<file path="config.mk">
export PLATFORM = asap7
export DESIGN_NAME = fifo_drain
export DESIGN_NICKNAME = d
export VERILOG_FILES = /design/src/rtl/fifo_drain.sv
export SDC_FILE = /design/constraint.sdc
export NUM_CORES = 1
export LEC_CHECK = 0
export ABC_CLOCK_PERIOD_IN_PS = 460
export BUFFER_PORTS_ARGS = -buffer_cell BUFx2_ASAP7_75t_R
export CAP_MARGIN = 0
export CORE_MARGIN = 1.2
export CORE_UTILIZATION = 55
export CORNER = WC
export CTS_BUF_LIST = BUFx16f_ASAP7_75t_R
export CTS_CLUSTER_SIZE = 8
export DETAILED_ROUTE_END_ITERATION = 10
export PLACE_DENSITY = 0.8
export REMOVE_ABC_BUFFERS = 1
export SYNTH_ARGS = -nofsm -noshare
export SYNTH_HDL_FRONTEND = slang
export SYNTH_SLANG_ARGS = --single-unit
</file>
<file path="constraint.sdc">
# times in ps, capacitances in fF
create_clock -name readClk -period 460 [get_ports readClk]
set_clock_uncertainty 15 [all_clocks]
set_input_delay 0 -clock readClk [delete_from_list [all_inputs] [get_ports readClk]]
set_output_delay 0 -clock readClk [all_outputs]
set_load 1 [all_outputs]
</file>
<file path="src/rtl/fifo_drain.sv">
// Read-side drain for the dual-clock Fifo: issues reads, absorbs the one-cycle read latency and
// re-presents words as a valid/ready stream via a 2-entry skid buffer. Optional macro: FIFO_DRAIN_COUNT_EN.
module fifo_drain #(
    parameter int unsigned WIDTH       = 8,
    parameter int unsigned COUNT_WIDTH = 32
) (
    input  logic                   readClk,
    input  logic                   readRst,
    input  logic                   fifoEmpty,
    output logic                   fifoRead,
    input  logic [WIDTH-1:0]       fifoData,
    output logic                   outValid,
    input  logic                   outReady,
    output logic [WIDTH-1:0]       outData
`ifdef FIFO_DRAIN_COUNT_EN
    ,
    output logic [COUNT_WIDTH-1:0] wordCount
`endif
);

    logic [WIDTH-1:0] buf0_q, buf0_d;
    logic [WIDTH-1:0] buf1_q, buf1_d;
    logic [1:0]       occ_q, occ_d;
    logic             in_flight_q, in_flight_d;
    logic             out_valid_q, out_valid_d;
    logic             pop;
    logic             capture;
    logic [2:0]       pending;

    assign pop     = out_valid_q & outReady;
    assign capture = in_flight_q;

    // Words that will still occupy the buffer after this edge if no new read is issued.
    assign pending  = {1'b0, occ_q} + {2'b00, in_flight_q} - {2'b00, pop};
    assign fifoRead = ~readRst & ~fifoEmpty & (pending < 3'd2);

    assign outValid = out_valid_q;
    assign outData  = buf0_q;

    always_comb begin
        buf0_d      = buf0_q;
        buf1_d      = buf1_q;
        occ_d       = occ_q;
        in_flight_d = fifoRead;
        unique case ({capture, pop})
            2'b10: begin
                if (occ_q == 2'd0) begin
                    buf0_d = fifoData;
                end else begin
                    buf1_d = fifoData;
                end
                occ_d = occ_q + 2'd1;
            end
            2'b01: begin
                buf0_d = buf1_q;
                occ_d  = occ_q - 2'd1;
            end
            2'b11: begin
                // Head leaves and a new word arrives in the same edge; occupancy is unchanged.
                if (occ_q == 2'd1) begin
                    buf0_d = fifoData;
                end else begin
                    buf0_d = buf1_q;
                    buf1_d = fifoData;
                end
            end
            default: begin
            end
        endcase
        out_valid_d = (occ_d != 2'd0);
    end

    always_ff @(posedge readClk) begin
        if (readRst) begin
            buf0_q      <= '0;
            buf1_q      <= '0;
            occ_q       <= 2'd0;
            in_flight_q <= 1'b0;
            out_valid_q <= 1'b0;
        end else begin
            buf0_q      <= buf0_d;
            buf1_q      <= buf1_d;
            occ_q       <= occ_d;
            in_flight_q <= in_flight_d;
            out_valid_q <= out_valid_d;
        end
    end

`ifdef FIFO_DRAIN_COUNT_EN
    logic [COUNT_WIDTH-1:0] count_q, count_d;

    always_comb begin
        count_d = count_q;
        if (pop) begin
            count_d = count_q + 1'b1;
        end
    end

    always_ff @(posedge readClk) begin
        if (readRst) begin
            count_q <= '0;
        end else begin
            count_q <= count_d;
        end
    end

    assign wordCount = count_q;
`endif

    a_no_read_when_empty : assert property (
        @(posedge readClk) disable iff (readRst) fifoEmpty |-> !fifoRead);

    a_never_overfill : assert property (
        @(posedge readClk) disable iff (readRst) ({1'b0, occ_q} + {2'b00, in_flight_q}) <= 3'd2);

    a_stall_stable : assert property (
        @(posedge readClk) disable iff (readRst)
        (outValid && !outReady) |=> (outValid && $stable(outData)));

endmodule

</file>
==> out/summary.txt, run 1 <==
Crit path buffers/inverters - 1
Uppermost layer routed - M5
Clk buf depth - 2
DRC Markers - 0
CP Capture Point - buf1_q[7]
Seq cells post-synth - 20
Synth warnings - 1
Max stage delay on crit path - 106 ps
Worst R2R Setup Slack - 45 ps
Sequential element share of the synthesized area - 35.75%
FF-to-FF path depth - 4
Post-CTS setup buffer count - 0
Rel. slew slack - 62.00%
Worst path top cell family by delay - simple AND/OR/NAND/NOR gates
Core area - 27.70 um2
Starting Density - 58.89%
Detail Placement HPWL - 200 um
Worst R2R End - buf1_q[7]
Leak - 219.4 nW
H-tree depth - 1
M2 Wirelength - 105 um
Nets - 156
Routed Antenna Nets - 0
Skew-Pair Late Insertion Delay - 50 ps
Gate Count Post-Synth - 136
Slew @ Worst Pin - 121.6 ps
Slew Limit Fails - 0
Mapped cell area - 16.32 um2
Routability congestion estimate from global placement - 0.4960
WL/cell - 1.494 um
Period utilization - 90.30%
Avg Synthesized Cell Area - 0.1200 um2
CTS Buf Count - 3
Global Route Usage Sum - 5.627%
Arrival @ worst endpoint - 443 ps
Power Density - 7544 mW/mm2
Clock-pin slew on the worst setup and hold paths - 14 ps
Drt first pass iters - 2
Fmax - 2407 MHz
Vias - 1142
Final Critical Period - 415.4 ps
M3 wire len - 127 um
Critical Path Start Type - flop
RR Startpoint - occ_q[0]
Cell row count - 19
Worst setup EP type - flop
CP cell instances - INVx1 -> AND4x1 -> NOR3x1 -> OA211x2
CP startpoint - occ_q[0]
Die area - 61.56 um2
Pin count of the biggest net entering global routing - 17
Yosys cell types - 26
Via density - 6.344
Area after DPL - 17.01 um2
Max-cap violations - 0
Number of antenna diodes - 0
I/O Buffers - 21
Fin area - 18.27 um2
Chip width - 7.846 um
Setup TNS - 0 ps
Die height - 7.846 um
Ports - 22
Peak supply drop - 5448 uV
Worst EP required - 488 ps
Final hold viol count - 0
Drt total wl - 269 um
Fraction of layout instances using a drive strength above 1 - 36.62%
Status - finished, final reports clean
First-pass GRT wire length - 441 um
Vias in the first global route - 1048
Critical Path Stages - 4
Hold WC Path Type - in -> reg
Unrepaired setup endpoints after global routing - no
Slowest-stage cell, CP - DFFHQNx1
Clock root buffer - BUFx16f
CTS tree - built
Clock Sinks - 20
P&R area growth vs syn - 11.97%
Grt ovf - 0
M4 WL post-DR - 24 um
Setup Viol. Count Final - 0
CP max FO - 9
Crit path kind - reg -> reg
Initial DRC Count - 50
-- cell usage after synthesis, drive strengths merged --
master	n	area [um2]
AND4	5	0.5249
OR3	3	0.2624
NAND3	1	0.1604
AND3	2	0.1750
AOI21	4	0.4666
AND2	1	0.08748
OR2	9	0.9623
OR4	8	0.8165
OAI21	1	0.1166
NOR3	1	0.1604
OA21	1	0.1021
NAND2	9	0.7873
AO32	9	1.050
INV	23	1.137
DFFHQN	20	5.832
OA211	9	1.050
BUF	23	2.012
NOR2	1	0.08748
AO21	6	0.5249
-- metrics by stage --
stage	total power, mW	cells	hold slack (ps)	util, %	setup slack, ps
after global placement	0.08772	173	12.29	61.42	64.40
final	0.1378	180	3.088	65.95	44.61
after CTS	0.1381	180	3.143	65.95	51.40
after floorplan	0.08011	113	-23.68	-	60.99
after detailed placement	0.08830	173	12.61	61.42	52.45
after global routing	0.1414	180	7.279	65.95	34.02
-- logic make-up after synthesis --
kind of cell           after synthesis  share of synthesized area (%)
AND/OR/NAND/NOR                     40                          24.66
AO/OA/AOI/OAI                       30                          20.29
buffers and inverters               46                          19.30
flip-flops                          20                          35.75
-- layout make-up --
cell class | count | area [um2]
tap | 38 | 1.108
sequential | 20 | 5.832
fill | 133 | 9.433
timing repair buffer | 26 | 1.895
inverter | 23 | 1.137
clock buffer | 3 | 0.9623
multi-input combinational | 70 | 7.334
-- sequential cells by signal, summed over array words and instances (netlist names) --
name and count:
buf1_q 8, capture 1, occ_q 2, outData 8, outValid 1
-- worst reg2reg max path: cells and delay by family (launching register included) --
kind	cells	stage delay, ps
AO/OA/AOI/OAI	1	68
flip-flops	1	106
buffers and inverters	1	51
AND/OR/NAND/NOR	2	168
-- report_power, final --
group | leakage (nW) | internal (mW) | switching (mW)
sequential | 53.1 | 0.0502 | 0.00440
clock | 21.2 | 0.0353 | 0.0146
combinational | 145 | 0.0165 | 0.0166
total | 219 | 0.102 | 0.0356
-- timing repair --
| item | in CTS | in global routing |
|---|---|---|
| endpoints found under the hold margin | 3 | 0 |
| gates resized for setup | 0 | 0 |
| hold buffers | 4 | 0 |
-- how the worst min path moves through the flow --
stage | start | end | cells after the start
2_1_floorplan | readRst | occ_q[1] | 1
3_3_place_gp | readRst | occ_q[1] | 2
3_5_place_dp | readRst | occ_q[1] | 2
4_1_cts | readRst | outValid | 4
5_1_grt | readRst | outValid | 4
6_report | readRst | outValid | 4
-- layout by cell type, fill, tap and decap left out, types with 2 or more instances in the layout --
| master | instances |
|---|---|
| BUFx2 | 26 |
| INVx1 | 21 |
| AO21x1 | 6 |
| AOI21x1 | 4 |
| AND3x1 | 2 |
| OR2x4 | 6 |
| OR2x2 | 3 |
| AO32x1 | 9 |
| OR3x1 | 3 |
| NAND2x1 | 9 |
| OA211x2 | 9 |
| DFFHQNx1 | 20 |
| AND4x1 | 4 |
| BUFx16f | 3 |
| OR4x1 | 8 |
-- per-layer routing --
metal	GRT usage [%]	vias up
M7	0	-
M6	0	0
M5	2.895	0
M4	2.135	18
M3	11.11	58
M2	11.46	602
M1	-	464
No activity file was read; power rests on OpenSTA's default activity.
==> run 2, diff against run 1 <==
==> config.mk (replaced) <==
export PLATFORM = asap7
export DESIGN_NAME = fifo_drain
export DESIGN_NICKNAME = d
export VERILOG_FILES = /design/src/rtl/fifo_drain.sv
export SDC_FILE = /design/constraint.sdc
export NUM_CORES = 1
export LEC_CHECK = 0
export ABC_CLOCK_PERIOD_IN_PS = 480
export BUFFER_PORTS_ARGS = -buffer_cell BUFx2_ASAP7_75t_R
export CAP_MARGIN = 0
export CORE_MARGIN = 1.2
export CORE_UTILIZATION = 60
export CORNER = WC
export CTS_BUF_LIST = BUFx16f_ASAP7_75t_R
export CTS_CLUSTER_SIZE = 8
export DETAILED_ROUTE_END_ITERATION = 10
export PLACE_DENSITY = 0.86
export REMOVE_ABC_BUFFERS = 1
export SETUP_SLACK_MARGIN = 10.0
export SYNTH_ARGS = -nofsm -noshare
export SYNTH_HDL_FRONTEND = slang
export SYNTH_SLANG_ARGS = --single-unit
==> constraint.sdc (replaced) <==
# times in ps, capacitances in fF
create_clock -name readClk -period 480 [get_ports readClk]
set_clock_uncertainty 15 [all_clocks]
set_input_delay 0 -clock readClk [delete_from_list [all_inputs] [get_ports readClk]]
set_output_delay 0 -clock readClk [all_outputs]
set_load 1 [all_outputs]
==> out/summary.txt, run 2 (synthesis results as in run 1) <==
Core area - 24.93 um2
Routed Antenna Nets - 0
Final Critical Period - 420.2 ps
Power Density - 7332 mW/mm2
Worst R2R Setup Slack - 60 ps
Vias in the first global route - 1071
Worst Hold Slack - 3.680 ps
Post-CTS setup buffer count - 0
CP cell instances - INVx1 -> AND4x1 -> NOR3x1 -> OA211x2
Ports - 22
Pre-CTS setup slack - 67.61 ps
Initial DRC Count - 24
Clock Sinks - 20
Skew-Pair Late Insertion Delay - 50 ps
Hold Crit Endpoint - outValid
Clock-pin slew on the worst setup and hold paths - 14 ps
Worst EP required - 508 ps
P&R area growth vs syn - 12.06%
Peak supply drop - 4513 uV
Worst path top cell family by delay - simple AND/OR/NAND/NOR gates
Grt ovf - 0
Area after DPL - 16.96 um2
Setup TNS - 0 ps
Starting Density - 65.44%
Fin area - 18.28 um2
Slowest-stage cell, CP - DFFHQNx1
Nets - 156
Vias - 1146
Fin worst setup slack - 59.85 ps
Drt first pass iters - 2
Arrival @ worst endpoint - 448 ps
Slew @ Worst Pin - 124.9 ps
Global Route Usage Sum - 6.049%
Hold WC Path Type - in -> reg
Clk buf depth - 2
CTS Buf Count - 3
Crit path kind - reg -> reg
Most frequent cells in the layout - BUFx2, INVx1, DFFHQNx1
Max-cap violations - 0
Detail Placement HPWL - 201.4 um
Worst setup EP type - flop
Drt total wl - 271 um
First-pass GRT wire length - 457 um
Routability congestion estimate from global placement - 0.4922
Pin count of the biggest net entering global routing - 17
Final hold viol count - 0
WL/cell - 1.514 um
I/O Buffers - 21
RR Startpoint - occ_q[0]
Critical Path Start Type - flop
Rel. slew slack - 60.98%
Post-Place Cells - 171
Period utilization - 87.53%
Fmax - 2380 MHz
Chip width - 7.614 um
Clock root buffer - BUFx16f
Filler Cell Count - 120
Max stage delay on crit path - 107 ps
Fraction of layout instances using a drive strength above 1 - 37.06%
Cell row count - 18
Fin cells - 179
H-tree depth - 1
FF-to-FF path depth - 4
Worst R2R End - buf1_q[0]
Leak - 220.5 nW
Crit path buffers/inverters - 1
DRC Markers - 0
Slew Limit Fails - 0
Hold path cells - 4
Via density - 6.402
Storage element area - 5.832 um2
CP max FO - 9
CTS tree - built
Most common cell after layout, fill and taps aside - BUFx2
Status - finished, final reports clean
Die height - 7.614 um
Setup Viol. Count Final - 0
Unrepaired setup endpoints after global routing - no
Multi-input logic area - 7.334 um2
HP Start - readRst
Die area - 57.97 um2
Number of antenna diodes - 0
-- run 2: cell count changes in the layout (fill, tap and decap cells not counted), sizes merged --
cell / previous run / this run
INV: 23 / 24
-- run 2: worst max-delay path by stage --
stage,slack (ps),depth (start not counted),end,startpoint
after floorplan,81,4,outData[0],capture
after global placement,86,4,buf1_q[0],occ_q[0]
after detailed placement,68,4,buf1_q[5],occ_q[0]
after CTS,64,4,buf1_q[0],occ_q[0]
after global routing,46,4,buf1_q[0],occ_q[0]
final,60,4,buf1_q[0],occ_q[0]
-- run 2: tightest hold or removal path: stages --
cell     delay (ps)
BUFx2            19
BUFx2            30
AOI21x1          14
OA21x2           24
-- run 2: layout make-up --
class                      count  share of cell area (%)
inverter                      23                   6.220
clock buffer                   3                   5.263
tap                           36                   5.742
timing repair buffer          26                   10.37
sequential                    20                   31.90
clock inverter                 1                  0.3987
multi-input combinational     70                   40.11
-- run 2: what timing repair did --
action / CTS / global route
hold buffers: 4 / 0
endpoints found under the hold margin: 3 / 0
gates resized for setup: 0 / 0
-- run 2: per-layer routing --
layer / routed length, um / vias to the layer above / GRT usage (%)
M1: - / 465 / -
M2: 99 / 580 / 12.81
M3: 130 / 85 / 11.94
M4: 27 / 16 / 2.047
M5: 13 / 0 / 2.748
M6: 0 / 0 / 0
M7: 0 / - / 0
-- run 2: report_power, final --
| part | switching [mW] | internal [mW] |
|---|---|---|
| combinational | 0.0159 | 0.0158 |
| sequential | 0.00435 | 0.0481 |
| clock | 0.0152 | 0.0345 |
| total | 0.0354 | 0.0984 |
-- run 2: metrics by stage --
stage               utilization [%]  power, mW
CTS                           73.33     0.1344
global placement              68.01    0.08398
finish                        73.33     0.1340
detailed placement            68.01    0.08480
global route                  73.33     0.1381
floorplan                         -    0.07678
==> run 3, diff against run 2 <==
--- a/config.mk
+++ b/config.mk
@@ -5,6 +5,7 @@
 export SDC_FILE = /design/constraint.sdc
 export NUM_CORES = 1
 export LEC_CHECK = 0
+export ABC_AREA = 1
 export ABC_CLOCK_PERIOD_IN_PS = 480
 export BUFFER_PORTS_ARGS = -buffer_cell BUFx2_ASAP7_75t_R
 export CAP_MARGIN = 0
==> out/summary.txt, run 3 <==
Clock-pin slew on the worst setup and hold paths - 15 ps
Number of antenna diodes - 0
Commonest cells post-synth - AOI21x1, INVx1, DFFHQNx1
Yosys cell types - 19
Die area - 58.00 um2
CP cell instances - INVx4 -> NAND2x2 -> NAND2x1 -> NAND2x1 -> AOI21x1 -> AOI21x1
Vias in the first global route - 1194
Final hold viol count - 0
Synth Flop Type - DFFHQNx1
Number of instances resized during post-cts repair - 0
Chip width - 7.616 um
Gate Count Post-Synth - 133
M4 usage - 1.976%
Arrival @ worst endpoint - 427 ps
Final Critical Period - 414.5 ps
CTS tree - built
Cell internal pwr - 0.1242 mW
Mapped cell area - 16.33 um2
Most Used Layer, Global Route - M2
Via density - 5.679
WL/cell - 1.349 um
Leak - 237.0 nW
Sequential element share of the synthesized area - 35.71%
Most numerous cell in the Yosys netlist - AOI21x1
Grt ovf - 0
Ys async rst share - 0%
M3 usage - 12.91%
Pre-CTS setup slack - 65.96 ps
Slew Limit Fails - 0
Synth warnings - 1
Switching pwr - 0.06995 mW
Detail Placement HPWL - 203.1 um
Area after DPL - 18.50 um2
Die height - 7.616 um
Critical Path Start Type - flop
Core area - 24.93 um2
Leading post-synthesis cells by cell area - DFFHQNx1, AOI21x1, OAI21x1
Ports - 22
CTS Buf Count - 3
Crit path buffers/inverters - 1
Power Density - 9332 mW/mm2
Unrepaired setup endpoints after global routing - no
I/O Buffers - 21
Worst setup EP type - flop
Filler Cell Count - 111
Slowest-stage cell, CP - DFFHQNx1
Clk buf depth - 2
Sw Ratio - 35.98%
Drt total wl - 282 um
H-tree depth - 1
Clock Sinks - 20
Drt first pass iters - 4
Routed Antenna Nets - 0
Combinational power share - 40.1%
Setup TNS - 0 ps
Fin area - 20.83 um2
Fmax - 2412 MHz
DRC Markers - 0
Vias - 1187
Area leader, netlist - DFFHQNx1
Nets - 186
Crit path kind - reg -> reg
Pin count of the biggest net entering global routing - 17
Global Route Usage Sum - 6.480%
Rel. slew slack - 27.60%
Starting Density - 65.50%
Routability congestion estimate from global placement - 0.4969
Peak supply drop - 5422 uV
Period utilization - 86.36%
Clock power frac - 25.3%
Most common cell after layout, fill and taps aside - BUFx2
Skew-Pair Late Insertion Delay - 50 ps
Initial DRC Count - 4
Seq pwr share - 34.6%
# hold bufs at CTS - 18
Cell row count - 18
Max stage delay on crit path - 112 ps
Hold WC Path Type - in -> reg
Seq cells post-synth - 20
Post-CTS setup buffer count - 0
Worst EP required - 493 ps
Fraction of layout instances using a drive strength above 1 - 31.79%
CP max FO - 16
M2 Track Usage GR - 13.76%
First-pass GRT wire length - 499 um
Multi-input logic area - 8.398 um2
Worst path top cell family by delay - simple AND/OR/NAND/NOR gates
Fin worst setup slack - 65.49 ps
Avg Synthesized Cell Area - 0.1228 um2
Storage element area - 5.832 um2
Synth top area share - 35.71%
Slew @ Worst Pin - 231.7 ps
Max-cap violations - 0
Setup Viol. Count Final - 0
Clock root buffer - BUFx16f
Most frequent cells in the layout - BUFx2, AOI21x1, INVx1, DFFHQNx1, NAND2x1
P&R area growth vs syn - 27.59%
Status - finished, final reports clean
[run 3: stage by stage]
step | hold WS [ps] | utilization [%] | instances | power (mW)
global route | 3.215 | 83.57 | 209 | 0.2015
global placement | 22.40 | 74.21 | 187 | 0.1424
finish | 2.101 | 83.57 | 209 | 0.1944
floorplan | -8.198 | - | 128 | 0.1280
detailed placement | 24.14 | 74.21 | 187 | 0.1440
CTS | 0.6137 | 83.57 | 209 | 0.1948
[run 3: cell type report]
class	count	area share, %
Clock inverter	1	0.2799
Sequential cell	20	27.99
Clock buffer	3	4.619
Multi-Input combinational cell	76	40.31
Timing Repair Buffer	41	14.35
Tap cell	36	5.038
Inverter	32	7.418
[run 3: worst paths after layout]
check / slack (ps) / end / cells after the start / from
setup / recovery: 65 / outData[5] / 6 / outValid
hold / removal: 2 / outData[1] / 3 / readRst
setup reg to reg: 65 / outData[5] / 6 / outValid
hold reg to reg: 85 / outData[0] / 2 / outData[0]
[run 3: logic make-up (layout without fill, tap and decap cells)]
family | after synthesis | count (layout) | synth area share (%)
simple gates | 25 | 25 | 16.34
compound gates | 50 | 50 | 34.11
buf+inv | 37 | 77 | 12.86
flops | 20 | 20 | 35.71
xor+xnor | 1 | 1 | 0.9821
[run 3: power by group through the flow]
stage               clock (mW)  sequential (mW)  combinational (mW)
detailed placement           0           0.0682              0.0758
finish                  0.0491           0.0672              0.0781
global route            0.0508           0.0680              0.0827
global placement             0           0.0680              0.0744
floorplan                    0           0.0672              0.0608
CTS                     0.0494           0.0673              0.0781
[run 3: worst min-delay path, cell delays in order]
cell,delay [ps]
BUFx2,40
AO21x1,32
AOI21x1,12
[run 3: metal layers]
metal / routed length [um] / up-vias / part of all wire (%)
M6: 0 / 0 / 0
M2: 107 / 624 / 38
M5: 13 / 0 / 4.6
M7: 0 / - / 0
M4: 21 / 15 / 7.4
M1: - / 496 / -
M3: 139 / 52 / 49
